## src/rtl/jt900h_busarb_if.sv

```systemverilog
// jt900h_busarb_if: CPU, micro-DMA and external memory signals around the bus arbiter.
// The master side is the arbiter itself; the slave side is the requesters plus the memory pins.
interface jt900h_busarb_if;
    logic        cen;
    logic        cpu_req;
    logic [23:0] cpu_addr;
    logic [15:0] cpu_din;
    logic [1:0]  cpu_we;
    logic [15:0] cpu_dout;
    logic        cpu_ok;
    logic        dma_req;
    logic [23:0] dma_addr;
    logic [15:0] dma_din;
    logic [1:0]  dma_we;
    logic [15:0] dma_dout;
    logic        dma_ok;
    logic [23:0] mem_addr;
    logic [15:0] mem_din;
    logic [1:0]  mem_we;
    logic        mem_rd;
    logic [15:0] mem_dout;
    logic        mem_wait;
    logic        owner;
    logic        busy;

    modport master (
        input  cen, cpu_req, cpu_addr, cpu_din, cpu_we,
        input  dma_req, dma_addr, dma_din, dma_we, mem_dout, mem_wait,
        output cpu_dout, cpu_ok, dma_dout, dma_ok,
        output mem_addr, mem_din, mem_we, mem_rd, owner, busy
    );

    modport slave (
        output cen, cpu_req, cpu_addr, cpu_din, cpu_we,
        output dma_req, dma_addr, dma_din, dma_we, mem_dout, mem_wait,
        input  cpu_dout, cpu_ok, dma_dout, dma_ok,
        input  mem_addr, mem_din, mem_we, mem_rd, owner, busy
    );
endinterface

```

## src/rtl/jt900h_busarb.sv

```systemverilog
// jt900h_busarb: shares the external 16-bit memory bus between the CPU and the micro-DMA,
// sequencing strobes for WAIT+1 enabled cycles and returning a one-cycle ok pulse.
module jt900h_busarb #(
    parameter int WAIT      = 1,
    parameter bit DMA_FIRST = 1
) (
    input logic             clk,
    input logic             rst,
    jt900h_busarb_if.master bus
);
    localparam logic [2:0] WAIT_CNT = 3'(WAIT);

    typedef enum logic [1:0] {IDLE, ACCESS, DONE} state_t;

    state_t      state_q, state_d;
    logic [2:0]  cnt_q, cnt_d;
    logic [23:0] addr_q, addr_d;
    logic [15:0] din_q, din_d;
    logic [1:0]  we_q, we_d;
    logic        rd_q, rd_d;
    logic [15:0] cdout_q, cdout_d;
    logic [15:0] ddout_q, ddout_d;
    logic        cok_q, cok_d;
    logic        dok_q, dok_d;
    logic        owner_q, owner_d;
    logic        last_q, last_d;
    logic        grant, grant_dma, finish;
    logic [23:0] sel_addr;
    logic [15:0] sel_din;
    logic [1:0]  sel_we;

    assign grant     = state_q == IDLE && (bus.cpu_req || bus.dma_req);
    // Under contention the side that did not complete last goes next
    assign grant_dma = (bus.cpu_req && bus.dma_req) ? ~last_q : bus.dma_req;
    assign finish    = state_q == ACCESS && cnt_q == 3'd0 && !bus.mem_wait;
    assign sel_addr  = grant_dma ? bus.dma_addr : bus.cpu_addr;
    assign sel_din   = grant_dma ? bus.dma_din : bus.cpu_din;
    assign sel_we    = grant_dma ? bus.dma_we : bus.cpu_we;

    always_ff @(posedge clk or posedge rst) begin
        if (rst) begin
            state_q <= IDLE;
            cnt_q   <= '0;
            addr_q  <= '0;
            din_q   <= '0;
            we_q    <= '0;
            rd_q    <= 1'b0;
            cdout_q <= '0;
            ddout_q <= '0;
            cok_q   <= 1'b0;
            dok_q   <= 1'b0;
            owner_q <= 1'b0;
            last_q  <= ~DMA_FIRST;
        end else if (bus.cen) begin
            state_q <= state_d;
            cnt_q   <= cnt_d;
            addr_q  <= addr_d;
            din_q   <= din_d;
            we_q    <= we_d;
            rd_q    <= rd_d;
            cdout_q <= cdout_d;
            ddout_q <= ddout_d;
            cok_q   <= cok_d;
            dok_q   <= dok_d;
            owner_q <= owner_d;
            last_q  <= last_d;
        end
    end

    always_comb begin
        state_d = state_q == IDLE   ? (grant ? ACCESS : IDLE) :
                  state_q == ACCESS ? (finish ? DONE : ACCESS) : IDLE;
    end

    always_comb begin
        addr_d  = grant ? (sel_addr & 24'hFFFFFE) : addr_q;
        din_d   = grant ? sel_din : din_q;
        we_d    = grant ? sel_we : (finish ? 2'b00 : we_q);
        rd_d    = grant ? (sel_we == 2'b00) : (rd_q && !finish);
        cnt_d   = grant ? WAIT_CNT :
                  (state_q == ACCESS && !bus.mem_wait && cnt_q != 3'd0) ? cnt_q - 3'd1 : cnt_q;
        cok_d   = finish && !owner_q;
        dok_d   = finish && owner_q;
        cdout_d = (finish && rd_q && !owner_q) ? bus.mem_dout : cdout_q;
        ddout_d = (finish && rd_q && owner_q) ? bus.mem_dout : ddout_q;
        owner_d = grant ? grant_dma : owner_q;
        last_d  = finish ? owner_q : last_q;
    end

    assign bus.mem_addr = addr_q;
    assign bus.mem_din  = din_q;
    assign bus.mem_we   = we_q;
    assign bus.mem_rd   = rd_q;
    assign bus.cpu_dout = cdout_q;
    assign bus.dma_dout = ddout_q;
    assign bus.cpu_ok   = cok_q;
    assign bus.dma_ok   = dok_q;
    assign bus.owner    = owner_q;
    assign bus.busy     = state_q != IDLE;
endmodule

```

## src/flat_wrapper.sv

```systemverilog
// flat-port wrapper written by rule: the top's interface ports become plain ports
module jt900h_busarb_flat 
#(
    parameter int WAIT      = 1,
    parameter bit DMA_FIRST = 1
)
  (clk, rst, bus_cen, bus_cpu_req, bus_cpu_addr, bus_cpu_din, bus_cpu_we, bus_dma_req, bus_dma_addr, bus_dma_din, bus_dma_we, bus_mem_dout, bus_mem_wait, bus_cpu_dout, bus_cpu_ok, bus_dma_dout, bus_dma_ok, bus_mem_addr, bus_mem_din, bus_mem_we, bus_mem_rd, bus_owner, bus_busy);
  jt900h_busarb_if bus_i ();
  input logic clk;
  input logic rst;
  input wire logic [$bits(bus_i.cen)-1:0] bus_cen;
  input wire logic [$bits(bus_i.cpu_req)-1:0] bus_cpu_req;
  input wire logic [$bits(bus_i.cpu_addr)-1:0] bus_cpu_addr;
  input wire logic [$bits(bus_i.cpu_din)-1:0] bus_cpu_din;
  input wire logic [$bits(bus_i.cpu_we)-1:0] bus_cpu_we;
  input wire logic [$bits(bus_i.dma_req)-1:0] bus_dma_req;
  input wire logic [$bits(bus_i.dma_addr)-1:0] bus_dma_addr;
  input wire logic [$bits(bus_i.dma_din)-1:0] bus_dma_din;
  input wire logic [$bits(bus_i.dma_we)-1:0] bus_dma_we;
  input wire logic [$bits(bus_i.mem_dout)-1:0] bus_mem_dout;
  input wire logic [$bits(bus_i.mem_wait)-1:0] bus_mem_wait;
  output wire logic [$bits(bus_i.cpu_dout)-1:0] bus_cpu_dout;
  output wire logic [$bits(bus_i.cpu_ok)-1:0] bus_cpu_ok;
  output wire logic [$bits(bus_i.dma_dout)-1:0] bus_dma_dout;
  output wire logic [$bits(bus_i.dma_ok)-1:0] bus_dma_ok;
  output wire logic [$bits(bus_i.mem_addr)-1:0] bus_mem_addr;
  output wire logic [$bits(bus_i.mem_din)-1:0] bus_mem_din;
  output wire logic [$bits(bus_i.mem_we)-1:0] bus_mem_we;
  output wire logic [$bits(bus_i.mem_rd)-1:0] bus_mem_rd;
  output wire logic [$bits(bus_i.owner)-1:0] bus_owner;
  output wire logic [$bits(bus_i.busy)-1:0] bus_busy;
  assign bus_i.cen = bus_cen;
  assign bus_i.cpu_req = bus_cpu_req;
  assign bus_i.cpu_addr = bus_cpu_addr;
  assign bus_i.cpu_din = bus_cpu_din;
  assign bus_i.cpu_we = bus_cpu_we;
  assign bus_i.dma_req = bus_dma_req;
  assign bus_i.dma_addr = bus_dma_addr;
  assign bus_i.dma_din = bus_dma_din;
  assign bus_i.dma_we = bus_dma_we;
  assign bus_i.mem_dout = bus_mem_dout;
  assign bus_i.mem_wait = bus_mem_wait;
  assign bus_cpu_dout = bus_i.cpu_dout;
  assign bus_cpu_ok = bus_i.cpu_ok;
  assign bus_dma_dout = bus_i.dma_dout;
  assign bus_dma_ok = bus_i.dma_ok;
  assign bus_mem_addr = bus_i.mem_addr;
  assign bus_mem_din = bus_i.mem_din;
  assign bus_mem_we = bus_i.mem_we;
  assign bus_mem_rd = bus_i.mem_rd;
  assign bus_owner = bus_i.owner;
  assign bus_busy = bus_i.busy;
  jt900h_busarb #(.WAIT(WAIT), .DMA_FIRST(DMA_FIRST)) u_core (.clk(clk), .rst(rst), .bus(bus_i));
endmodule
```

## config.mk

```make
export PLATFORM = asap7
export DESIGN_NAME = jt900h_busarb_flat
export DESIGN_NICKNAME = d
export VERILOG_FILES = /design/src/rtl/jt900h_busarb_if.sv /design/src/rtl/jt900h_busarb.sv /design/src/flat_wrapper.sv
export SDC_FILE = /design/constraint.sdc
export NUM_CORES = 1
export LEC_CHECK = 0
export BUFFER_PORTS_ARGS = -buffer_cell BUFx2_ASAP7_75t_R
export CAP_MARGIN = 20
export CORE_MARGIN = 1
export CORE_UTILIZATION = 40
export CORNER = TC
export CTS_BUF_LIST = BUFx8_ASAP7_75t_R
export CTS_CLUSTER_DIAMETER = 8
export DETAILED_ROUTE_END_ITERATION = 16
export GPL_ROUTABILITY_DRIVEN = 0
export HOLD_SLACK_MARGIN = 6.0
export MAX_ROUTING_LAYER = M5
export PLACE_DENSITY = 0.7
export SLEW_MARGIN = 20
export SYNTH_ARGS = -nofsm -noshare
export SYNTH_HDL_FRONTEND = slang
export SYNTH_SLANG_ARGS = --single-unit
```

## constraint.sdc

```tcl
# times in ps, capacitances in fF
create_clock -name clk -period 255 [get_ports clk]
set_input_delay 25.5 -clock clk [delete_from_list [all_inputs] [get_ports clk]]
set_output_delay 25.5 -clock clk [all_outputs]
set_load 10 [all_outputs]
```

**Yosys cells after proc, flatten, opt, wreduce, memory -nomap -nowiden**

Index checks and enable logic that the tools add are counted.

- Eq/ne operators: 1
- Add/sub/neg operators: 1
- Reductions and logical operators: 29
- Muxes and demuxes: 13
- Bitwise logic cells: 1

Operators by type and width:

| cell | count |
|---|---|
| 2-to-1 mux 24 bit | 1 |
| 2-to-1 mux 16 bit | 1 |
| logical AND 1 bit | 12 |
| 2-to-1 mux 2 bit | 6 |
| AND reduction 2 bit | 6 |
| 2-to-1 mux 3 bit | 2 |
| nonzero test 2 bit | 3 |
| logical NOT 2 bit | 2 |
| logical NOT 1 bit | 3 |
| logical NOT 3 bit | 1 |
| 2-to-1 mux 1 bit | 3 |
| nonzero test 3 bit | 1 |
| subtractor 3 x 1 -> 3 bit (second input constant) | 1 |
| == test 2 x 1 -> 1 bit (second input constant) | 1 |
| logical OR 1 bit | 1 |
| inverter 1 bit | 1 |

- Input bits: 106
- Output and inout port bits: 79
- Bits in registers: 83
- Logic and storage cells: 57

**Depth between registers and ports, before layout**

Gate-level depths: netlist of run 1.

- Word-level depth: 6
- Depth in mapped cells: 7
- Gate-level depth less buffers: 4

**Worst setup path after synthesis of run 1**

Ideal clock, no wire load.

- Path type: register to register
- From: register u_core.owner_q, in the netlist u_core.bus.owner
- To: register u_core.cdout_q[0], in the netlist u_core.bus.cpu_dout[0]
- Clock period less this slack: 267.8 ps
- Slack: -12.8 ps
- Data arrival time: 249.0 ps
- Required time: 236.2 ps
- Cell stages (with the launch flop): 7
- Setup time: 18.8 ps
- Buffers on the path: 2
- Path through: DFFASRHQNx1 > INVx1 > OR5x1 > BUFx6f > BUFx6f > NAND2x1 > OA21x2

- Word-level cells in the longest chain between the ends: 3

RTL lines:

| what | RTL line | text |
|---|---|---|
| start: declaration | jt900h_busarb.sv:25 | `logic owner_q, owner_d;` |
| start signal: assignment | jt900h_busarb.sv:65 | `owner_q <= owner_d;` |
| logical NOT 1 bit | jt900h_busarb.sv:84 | `cdout_d = (finish && rd_q && !owner_q) ? bus.mem_dout : cdout_q;` |
| logical AND 1 bit | jt900h_busarb.sv:84 |  |
| AND reduction 2 bit (no line) | n/a |  |
| end signal: assignment | jt900h_busarb.sv:61 | `cdout_q <= cdout_d;` |
| end: declaration | jt900h_busarb.sv:21 | `logic [15:0] cdout_q, cdout_d;` |

No other way between the ends.
A chain may end at the register's enable or synchronous reset.

**Final worst setup path of run 1**

- From: register u_core.state_q[0]
- To: register u_core.ddout_q[9], in the netlist u_core.bus.dma_dout[9]

- Word-level cells in the longest chain between the ends: 6

RTL lines:

| what | RTL line | text |
|---|---|---|
| start: declaration | jt900h_busarb.sv:15 | `state_t state_q, state_d;` |
| start signal: assignment | jt900h_busarb.sv:55 | `state_q <= state_d;` |
| == test 2 x 1 -> 1 bit | jt900h_busarb.sv:35 | `assign finish = state_q == ACCESS && cnt_q == 3'd0 && !bus.mem_wait;` |
| logical AND 1 bit (2 in series) | jt900h_busarb.sv:35 |  |
| logical AND 1 bit (2 in series) | jt900h_busarb.sv:85 | `ddout_d = (finish && rd_q && owner_q) ? bus.mem_dout : ddout_q;` |
| AND reduction 2 bit (no line) | n/a |  |
| end signal: assignment | jt900h_busarb.sv:62 | `ddout_q <= ddout_d;` |
| end: declaration | jt900h_busarb.sv:22 | `logic [15:0] ddout_q, ddout_d;` |

No other way between the ends.

==> flow_metrics.env, run 1 <==
export IMPL_status="finished, final reports clean"
export IMPL_tns_ps=0
export IMPL_p_per_area_nw_per_um2=25500
export IMPL_syn_inst=426
export IMPL_initial_core_util=0.405
export IMPL_die_w_um=14.8
export IMPL_drc=0
export IMPL_fin_nets=858
export IMPL_io_buffer_count=181
export IMPL_ys_seq_elements=83
export IMPL_final_common_cell="BUFx2"
export IMPL_rsz0062_at_grt="yes"
export IMPL_crit_start="u_core.state_q[0]$_DFFE_PP0P_"
export IMPL_setup_ws_ps=2.97
export IMPL_cts_tree="built"
export IMPL_dp_cells=773
export IMPL_layout_drive_gt1_share=0.487
export IMPL_std_cell_rows=47
export IMPL_critPathLaunchType="register"
export IMPL_viasPerCell=6.12
export IMPL_slew_violations=0
export IMPL_hold_viol_final=0
export IMPL_setup_worst_path_end_class="register"
export IMPL_stdcell_area_sq_um=91.4
export IMPL_ir_worst_vdd_v=0.00520
export IMPL_grt_pass1_wl_um=2450
export IMPL_vias=5209
export IMPL_fmaxAchievable_mhz=3970
export IMPL_core_area_sq_um=162
export IMPL_final_util=0.565
export IMPL_pin_count=185
export IMPL_grt_overflow=0
export IMPL_cts_root_buffer="BUFx8"
export IMPL_worstSetupPathType="reg -> reg"
export IMPL_post_dp_cell_area_sq_um=84.0
export IMPL_grt_pass1_vias=5158
export IMPL_synth_cell_types=27
export IMPL_fin_hold_ws_ps=8.93
export IMPL_period_minus_slack_ps=252
export IMPL_die_h_um=14.8
export IMPL_min_path_type="in -> reg"
export IMPL_clock_sinks=83
export IMPL_p_leak_nw=69.5
export IMPL_r2r_start="u_core.state_q[0]$_DFFE_PP0P_"
export IMPL_layout_common_cells="BUFx2 (237), DFFASRHQNx1 (83), TIEHIx1 (83)"
export IMPL_worst_ep_arrival_time_ps=288
export IMPL_fin_skew_ps=2.92
export IMPL_yosysWarningCount=1
export IMPL_worstHoldStart="bus_mem_wait"
export IMPL_crit_path_max_fanout=8
export IMPL_tightest_slew_ps=131
export IMPL_first_pass_iters=4
export IMPL_die_area_sq_um=219
export IMPL_maxCapViolations=0
export IMPL_syn_avg_cell_area_sq_um=0.154
export IMPL_syn2layout_area_growth_pct=39.7
export IMPL_post_place_ws_ps=1.79
export IMPL_stdcell_count=851
export IMPL_ctsLongestPathBuffers=2
export IMPL_yosysSeqAreaShare=0.481
export IMPL_grt_util_all_layers=0.115
export IMPL_power_mw=2.34
export IMPL_htreeDepth=3
export IMPL_drt_iter0_markers=115
export IMPL_drt_wl_total_um=1580
export IMPL_slew_headroom=0.591
export IMPL_clk_pin_slew_worst_paths_ps=16
export IMPL_diodes=0
export IMPL_antenna_left=0
export IMPL_setup_violations=0
export IMPL_dp_hpwl_um=1160
export IMPL_period_share=0.988
export IMPL_cts_buffers=9
export IMPL_critPathRequiredTime_ps=291
export IMPL_synth_area_sq_um=65.4
export IMPL_clk_latency_ps=54
export IMPL_r2r_slack_ps=3
export IMPL_wl_per_cell_um=1.86
export IMPL_grt_max_degree=44
[kinds of logic (layout without fill, tap and decap cells)]
kind of cell,after synthesis,count (layout),synth area share
AND/OR/NAND/NOR,54,54,0.0793
buffers and inverters,118,367,0.112
other,2,84,0.00134
flip-flops,83,83,0.481
AO/OA/AOI/OAI,169,169,0.326
[flip-flops by register name (all words and copies together), names as in the netlist]
signal / flops
u_core.bus.mem_addr: 23
u_core.bus.cpu_ok: 1
u_core.state_q: 2
u_core.bus.dma_ok: 1
u_core.bus.mem_rd: 1
u_core.bus.owner: 1
u_core.bus.cpu_dout: 16
u_core.bus.dma_dout: 16
u_core.last_q: 1
u_core.bus.mem_din: 16
u_core.cnt_q: 3
u_core.bus.mem_we: 2
[where the power goes]
group	internal (mW)	switching [mW]
clock network	0.155	0.140
registers	0.622	0.125
logic	0.395	0.898
[Yosys cell counts (all sizes together)]
library cell	number	share of area
TIEHI	1	0.00067
OA21	32	0.050
BUF	36	0.057
AND4	1	0.0016
DFFASRHQN	83	0.48
OR3	2	0.0027
OR2	1	0.0013
AOI21	41	0.073
INV	82	0.055
NAND2	36	0.050
AND2	2	0.0027
AND3	2	0.0027
NAND3	1	0.0045
NOR2	6	0.0080
AO32	3	0.0053
AOI211	39	0.10
OAI21	3	0.0053
AO21	7	0.0094
OR5	2	0.0036
NOR3	1	0.0025
OA211	43	0.077
OAI22	1	0.0022
TIELO	1	0.00067
[cell type report]
type | instances | area, sq um
tap | 94 | 2.74
fill | 807 | 70.3
sequential | 83 | 31.5
multi-input combinational | 223 | 26.6
tie | 84 | 3.67
inverter | 82 | 3.62
clock buffer | 11 | 1.92
timing repair buffer | 269 | 20.8
clock inverter | 5 | 0.627
[worst paths after layout]
kind,to,depth (start not counted)
max,u_core.bus.dma_dout[9]$_DFFE_PP0P_,5
min,u_core.state_q[0]$_DFFE_PP0P_,4
max reg2reg,u_core.bus.dma_dout[9]$_DFFE_PP0P_,5
min reg2reg,u_core.bus.mem_addr[21]$_DFFE_PP0P_,1
max in group asynchronous,u_core.bus.cpu_dout[9]$_DFFE_PP0P_,4
min in group asynchronous,u_core.bus.mem_addr[19]$_DFFE_PP0P_,3
[per-layer routing]
| metal | global-route usage | vias to the layer above | wire (um) |
|---|---|---|---|
| M3 | 0.161 | 361 | 712 |
| M2 | 0.192 | 2758 | 570 |
| M7 | - | - | 0 |
| M5 | 0.0404 | 0 | 95 |
| M4 | 0.0430 | 90 | 204 |
| M1 | - | 2000 | - |
| M6 | - | 0 | 0 |
[timing repair]
action | in CTS | in global routing
hold endpoints to repair | 96 | 0
hold buffers | 56 | 0
resized for setup | 0 | 6
cloned | 0 | 3
endpoints found under the setup margin | 1 | 39
setup buffers | 1 | 2
pin swaps | 0 | 5
[worst max-delay path: stages, from the launching register on]
cell and delay [ps]:
DFFASRHQNx1 70, OR2x2 34, OR5x1 57, BUFx10 35
NAND2x1 13, OA21x2 23
Note: power is estimated with default switching activity, not from simulation.
==> run 2: changes to the inputs <==
--- a/config.mk
+++ b/config.mk
@@ -8,15 +8,16 @@
 export BUFFER_PORTS_ARGS = -buffer_cell BUFx2_ASAP7_75t_R
 export CAP_MARGIN = 20
 export CORE_MARGIN = 1
-export CORE_UTILIZATION = 40
+export CORE_UTILIZATION = 45
 export CORNER = TC
 export CTS_BUF_LIST = BUFx8_ASAP7_75t_R
 export CTS_CLUSTER_DIAMETER = 8
 export DETAILED_ROUTE_END_ITERATION = 16
 export GPL_ROUTABILITY_DRIVEN = 0
+export GPL_TIMING_DRIVEN = 0
 export HOLD_SLACK_MARGIN = 6.0
 export MAX_ROUTING_LAYER = M5
-export PLACE_DENSITY = 0.7
+export PLACE_DENSITY = 0.77
 export SLEW_MARGIN = 20
 export SYNTH_ARGS = -nofsm -noshare
 export SYNTH_HDL_FRONTEND = slang
==> flow_metrics.env, run 2 (synthesized netlist as in run 1, its figures left out) <==
export IMPL_p_leak_nw=75.3
export IMPL_initial_core_util=0.459
export IMPL_wl_m4_um=233
export IMPL_antenna_left=0
export IMPL_io_buffer_count=180
export IMPL_fin_hold_ws_ps=8.80
export IMPL_reg2regPathDepth=6
export IMPL_die_area_sq_um=198
export IMPL_tightest_slew_ps=74.7
export IMPL_cts_buffers=9
export IMPL_regArea_sq_um=31.5
export IMPL_multiInputGateArea_sq_um=27.3
export IMPL_p_per_area_nw_per_um2=24900
export IMPL_pin_count=185
export IMPL_tns_ps=0
export IMPL_grt_pass1_wl_um=2560
export IMPL_slew_headroom=0.766
export IMPL_ir_worst_vdd_v=0.00672
export IMPL_drt_iter0_markers=84
export IMPL_final_common_cell="BUFx2"
export IMPL_period_share=1.00
export IMPL_fin_nets=881
export IMPL_status="finished, final reports clean"
export IMPL_cp_top_family="simple AND/OR/NAND/NOR gates"
export IMPL_slew_violations=0
export IMPL_die_w_um=14.1
export IMPL_cts_tree="built"
export IMPL_drt_wl_total_um=1650
export IMPL_nFillCells=696
export IMPL_diodes=0
export IMPL_cts_root_buffer="BUFx8"
export IMPL_setup_worst_path_end_class="register"
export IMPL_largest_reg_flops=23
export IMPL_setup_ws_ps=0.0637
export IMPL_ctsLongestPathBuffers=2
export IMPL_first_pass_iters=3
export IMPL_stdcell_area_sq_um=94.0
export IMPL_cp_cell_sequence="OR2x2 -> OR5x1 -> BUFx6f -> BUFx12f -> NAND2x1 -> OA21x2"
export IMPL_fmaxAchievable_mhz=3920
export IMPL_clock_sinks=83
export IMPL_syn2layout_area_growth_pct=43.6
export IMPL_layout_drive_gt1_share=0.512
export IMPL_grt_overflow=0
export IMPL_wl_per_cell_um=1.90
export IMPL_fin_skew_ps=2.93
export IMPL_dp_hpwl_um=1230
export IMPL_drc=0
export IMPL_clk_latency_ps=54
export IMPL_clk_pin_slew_worst_paths_ps=16
export IMPL_std_cell_rows=44
export IMPL_critPathLaunchType="register"
export IMPL_cpMaxStageDelayCell="DFFASRHQNx1"
export IMPL_critPathRequiredTime_ps=291
export IMPL_power_mw=2.34
export IMPL_die_h_um=14.1
export IMPL_setup_violations=0
export IMPL_worstSetupPathType="reg -> reg"
export IMPL_layout_common_cells="BUFx2 (258), DFFASRHQNx1 (83), TIEHIx1 (83)"
export IMPL_post_dp_cell_area_sq_um=85.4
export IMPL_crit_path_max_fanout=7
export IMPL_hold_viol_final=0
export IMPL_vias=5498
export IMPL_period_minus_slack_ps=255
export IMPL_slowest_delay_ps=66
export IMPL_grt_pass1_vias=5281
export IMPL_post_place_ws_ps=-25.1
export IMPL_path_buf_inv=2
export IMPL_worst_ep_arrival_time_ps=291
export IMPL_htreeDepth=3
export IMPL_wl_m3_um=765
export IMPL_core_area_sq_um=142
export IMPL_hold_path_depth=4
export IMPL_worstSetupPathDepth=6
export IMPL_viasPerCell=6.35
export IMPL_rsz0062_at_grt="yes"
export IMPL_min_path_type="in -> reg"
export IMPL_grt_util_all_layers=0.132
export IMPL_maxCapViolations=0
export IMPL_grt_max_degree=35
export IMPL_m2Wirelength_um=550
run 2: through the flow:
step / utilization / std cells
after floorplan: - / 508
after global placement: 0.595 / 776
after detailed placement: 0.600 / 778
after CTS: 0.647 / 857
after global routing: 0.660 / 866
final: 0.660 / 866
run 2: area by class of cell:
cell class | count | area share
clock buffer | 10 | 0.0186
timing repair buffer | 255 | 0.207
clock inverter | 4 | 0.00248
sequential | 83 | 0.335
tap | 88 | 0.0273
multi-input combinational | 224 | 0.290
buffer | 36 | 0.0417
tie | 84 | 0.0391
inverter | 82 | 0.0386
run 2: worst paths after layout:
check                                                    from                                   to  slack [ps]
worst min-delay path                             bus_mem_wait        u_core.state_q[0]$_DFFE_PP0P_           9
min in group asynchronous                                 rst   u_core.bus.dma_dout[7]$_DFFE_PP0P_          19
max in group asynchronous                                 rst  u_core.bus.mem_addr[21]$_DFFE_PP0P_         132
worst max-delay path            u_core.state_q[0]$_DFFE_PP0P_   u_core.bus.cpu_dout[1]$_DFFE_PP0P_        0.06
worst max register to register  u_core.state_q[0]$_DFFE_PP0P_   u_core.bus.cpu_dout[1]$_DFFE_PP0P_        0.06
worst min register to register  u_core.bus.dma_ok$_DFFE_PP0P_        u_core.bus.dma_ok$_DFFE_PP0P_          56
run 2: where the power goes:
group	leakage, nW	internal, mW	switching (mW)
registers	15.9	0.622	0.127
clock network	2.59	0.137	0.127
logic	56.8	0.411	0.914
run 2: timing repair:
item / 4_1_cts / 5_1_grt
gates cloned: 0 / 2
endpoints found under the setup margin: 72 / 66
pin swaps: 1 / 5
hold buffers: 59 / 0
hold endpoints to repair: 99 / 0
setup buffers: 6 / 7
resized for setup: 0 / 18
run 2: worst register-to-register path: cells and delay by family (launching register included):
kind | cells | stage delay, ps
simple gates | 3 | 100
flops | 1 | 66
buf+inv | 2 | 48
compound gates | 1 | 23
run 2: metal layers:
layer  share of wire  track usage  vias to the layer above
M7                 0            -                        -
M6                 0            -                        0
M5             0.058       0.0431                        0
M4              0.14       0.0502                       96
M3              0.47        0.191                      438
M2              0.33        0.215                     2919
M1                 -            -                     2045
==> run 3: changes to the inputs <==
--- a/config.mk
+++ b/config.mk
@@ -7,6 +7,7 @@
 export LEC_CHECK = 0
 export BUFFER_PORTS_ARGS = -buffer_cell BUFx2_ASAP7_75t_R
 export CAP_MARGIN = 20
+export CORE_ASPECT_RATIO = 1.1
 export CORE_MARGIN = 1
 export CORE_UTILIZATION = 45
 export CORNER = TC
==> flow_metrics.env, run 3 (synthesized netlist as in run 1, its figures left out) <==
export IMPL_status="finished, final reports clean"
export IMPL_largest_reg_flops=23
export IMPL_layout_common_cells="BUFx2 (258), INVx1 (83), DFFASRHQNx1 (83), TIEHIx1 (83), OA211x2 (43)"
export IMPL_r2r_start="u_core.state_q[1]$_DFFE_PP0P_"
export IMPL_worstSetupPathType="reg -> reg"
export IMPL_final_common_cell="BUFx2"
export IMPL_multiInputGateArea_sq_um=26.8
export IMPL_core_area_sq_um=142
export IMPL_ctsLongestPathBuffers=2
export IMPL_die_h_um=14.6
export IMPL_p_per_area_nw_per_um2=24900
export IMPL_drt_wl_total_um=1630
export IMPL_rsz0062_at_grt="yes"
export IMPL_grt_pass1_vias=5213
export IMPL_fin_nets=881
export IMPL_m2Wirelength_um=556
export IMPL_slew_violations=0
export IMPL_grt_pass1_wl_um=2540
export IMPL_period_minus_slack_ps=255
export IMPL_fin_hold_ws_ps=9.13
export IMPL_fin_skew_ps=3.36
export IMPL_clk_latency_ps=54
export IMPL_maxCapViolations=0
export IMPL_setup_worst_path_end_class="register"
export IMPL_first_pass_iters=4
export IMPL_wl_m3_um=770
export IMPL_antenna_left=0
export IMPL_crit_path_max_fanout=10
export IMPL_worst_ep_arrival_time_ps=292
export IMPL_period_share=0.999
export IMPL_grt_max_degree=37
export IMPL_stdcell_count=872
export IMPL_critPathLaunchType="register"
export IMPL_dp_cells=782
export IMPL_p_comb_frac=0.565
export IMPL_regArea_sq_um=31.5
export IMPL_die_w_um=13.5
export IMPL_intPower_mw=1.18
export IMPL_critPathRequiredTime_ps=292
export IMPL_tightest_slew_ps=61.0
export IMPL_vias=5353
export IMPL_dp_hpwl_um=1230
export IMPL_drt_iter0_markers=78
export IMPL_p_clk_frac=0.118
export IMPL_diodes=0
export IMPL_hold_viol_final=0
export IMPL_syn2layout_area_growth_pct=43.8
export IMPL_switching_share=0.499
export IMPL_crit_start="u_core.state_q[1]$_DFFE_PP0P_"
export IMPL_drc=0
export IMPL_min_path_type="in -> reg"
export IMPL_grt_overflow=0
export IMPL_power_mw=2.35
export IMPL_fmaxAchievable_mhz=3920
export IMPL_wl_m4_um=211
export IMPL_clock_sinks=83
export IMPL_ir_worst_vdd_v=0.00597
export IMPL_grt_util_all_layers=0.132
export IMPL_std_cell_rows=46
export IMPL_io_buffer_count=180
export IMPL_setup_violations=0
export IMPL_viasPerCell=6.14
export IMPL_htreeDepth=3
export IMPL_tns_ps=0
export IMPL_layout_drive_gt1_share=0.503
export IMPL_cts_tree="built"
export IMPL_cts_root_buffer="BUFx8"
export IMPL_power_frac_seq=0.317
export IMPL_die_area_sq_um=198
export IMPL_power_switching_mw=1.17
export IMPL_worstHoldStart="bus_mem_wait"
export IMPL_slew_headroom=0.810
export IMPL_pin_count=185
export IMPL_cts_buffers=9
export IMPL_initial_core_util=0.460
export IMPL_clk_pin_slew_worst_paths_ps=18
export IMPL_wl_per_cell_um=1.87
export IMPL_p_leak_nw=75.6
export IMPL_nFillCells=717
==> run 3: layer usage <==
metal,global-route usage,up-vias,part of all wire
M7,-,-,0
M1,-,2046,-
M6,-,0,0
M3,0.194,399,0.47
M2,0.216,2810,0.34
M5,0.0430,0,0.055
M4,0.0462,98,0.13
==> run 3: per-stage QoR <==
stage                util  cell area (sq um)  worst slack [ps]
floorplan               -               69.0             0.345
global placement    0.597               84.8             -60.1
detailed placement  0.601               85.5             -22.1
CTS                 0.648               92.1            0.0351
global route        0.662               94.1             -6.00
finish              0.662               94.1             0.184
==> run 3: path summary, 6_finish.rpt <==
| check | end | slack (ps) | depth (start not counted) |
|---|---|---|---|
| min in group asynchronous | u_core.bus.dma_dout[6]$_DFFE_PP0P_ | 14 | 4 |
| max in group asynchronous | u_core.bus.mem_din[4]$_DFFE_PP0P_ | 143 | 6 |
| worst max register to register | u_core.bus.dma_dout[3]$_DFFE_PP0P_ | 0.2 | 7 |
| worst max-delay path | u_core.bus.dma_dout[3]$_DFFE_PP0P_ | 0.2 | 7 |
| worst min register to register | u_core.bus.dma_ok$_DFFE_PP0P_ | 56 | 1 |
| worst min-delay path | u_core.state_q[0]$_DFFE_PP0P_ | 9 | 4 |
==> run 3: worst max-delay path: stages (launching register included) <==
cell,delay [ps]
DFFASRHQNx1,64
BUFx3,25
NAND2x2,11
OR5x1,51
BUFx6f,26
BUFx12f,22
NAND2x1,12
OA21x2,24
==> run 3: final cells by class <==
cell class,instances,share of cell area
well taps,92,0.0285
inverters,82,0.0386
flip-flops and latches,83,0.334
clock inverters,6,0.00434
clock buffers,10,0.0186
multi-input cells,223,0.285
repair buffers,256,0.209
plain buffers,36,0.0431
tie cells,84,0.0391
==> run 3: power groups by stage <==
stage / logic [mW] / registers, mW / clock network (mW)
after global placement: 1.27 / 0.753 / 0
after CTS: 1.30 / 0.742 / 0.281
after detailed placement: 1.28 / 0.752 / 0
final: 1.33 / 0.743 / 0.277
after floorplan: 1.02 / 0.739 / 0
after global routing: 1.37 / 0.753 / 0.293
==> run 3: timing repair <==
action / CTS / global route
setup endpoints to repair: 62 / 65
resized for setup: 0 / 15
hold buffers: 59 / 0
setup buffers: 2 / 11
hold endpoints to repair: 93 / 0
pin swaps: 0 / 4
cloned: 0 / 2
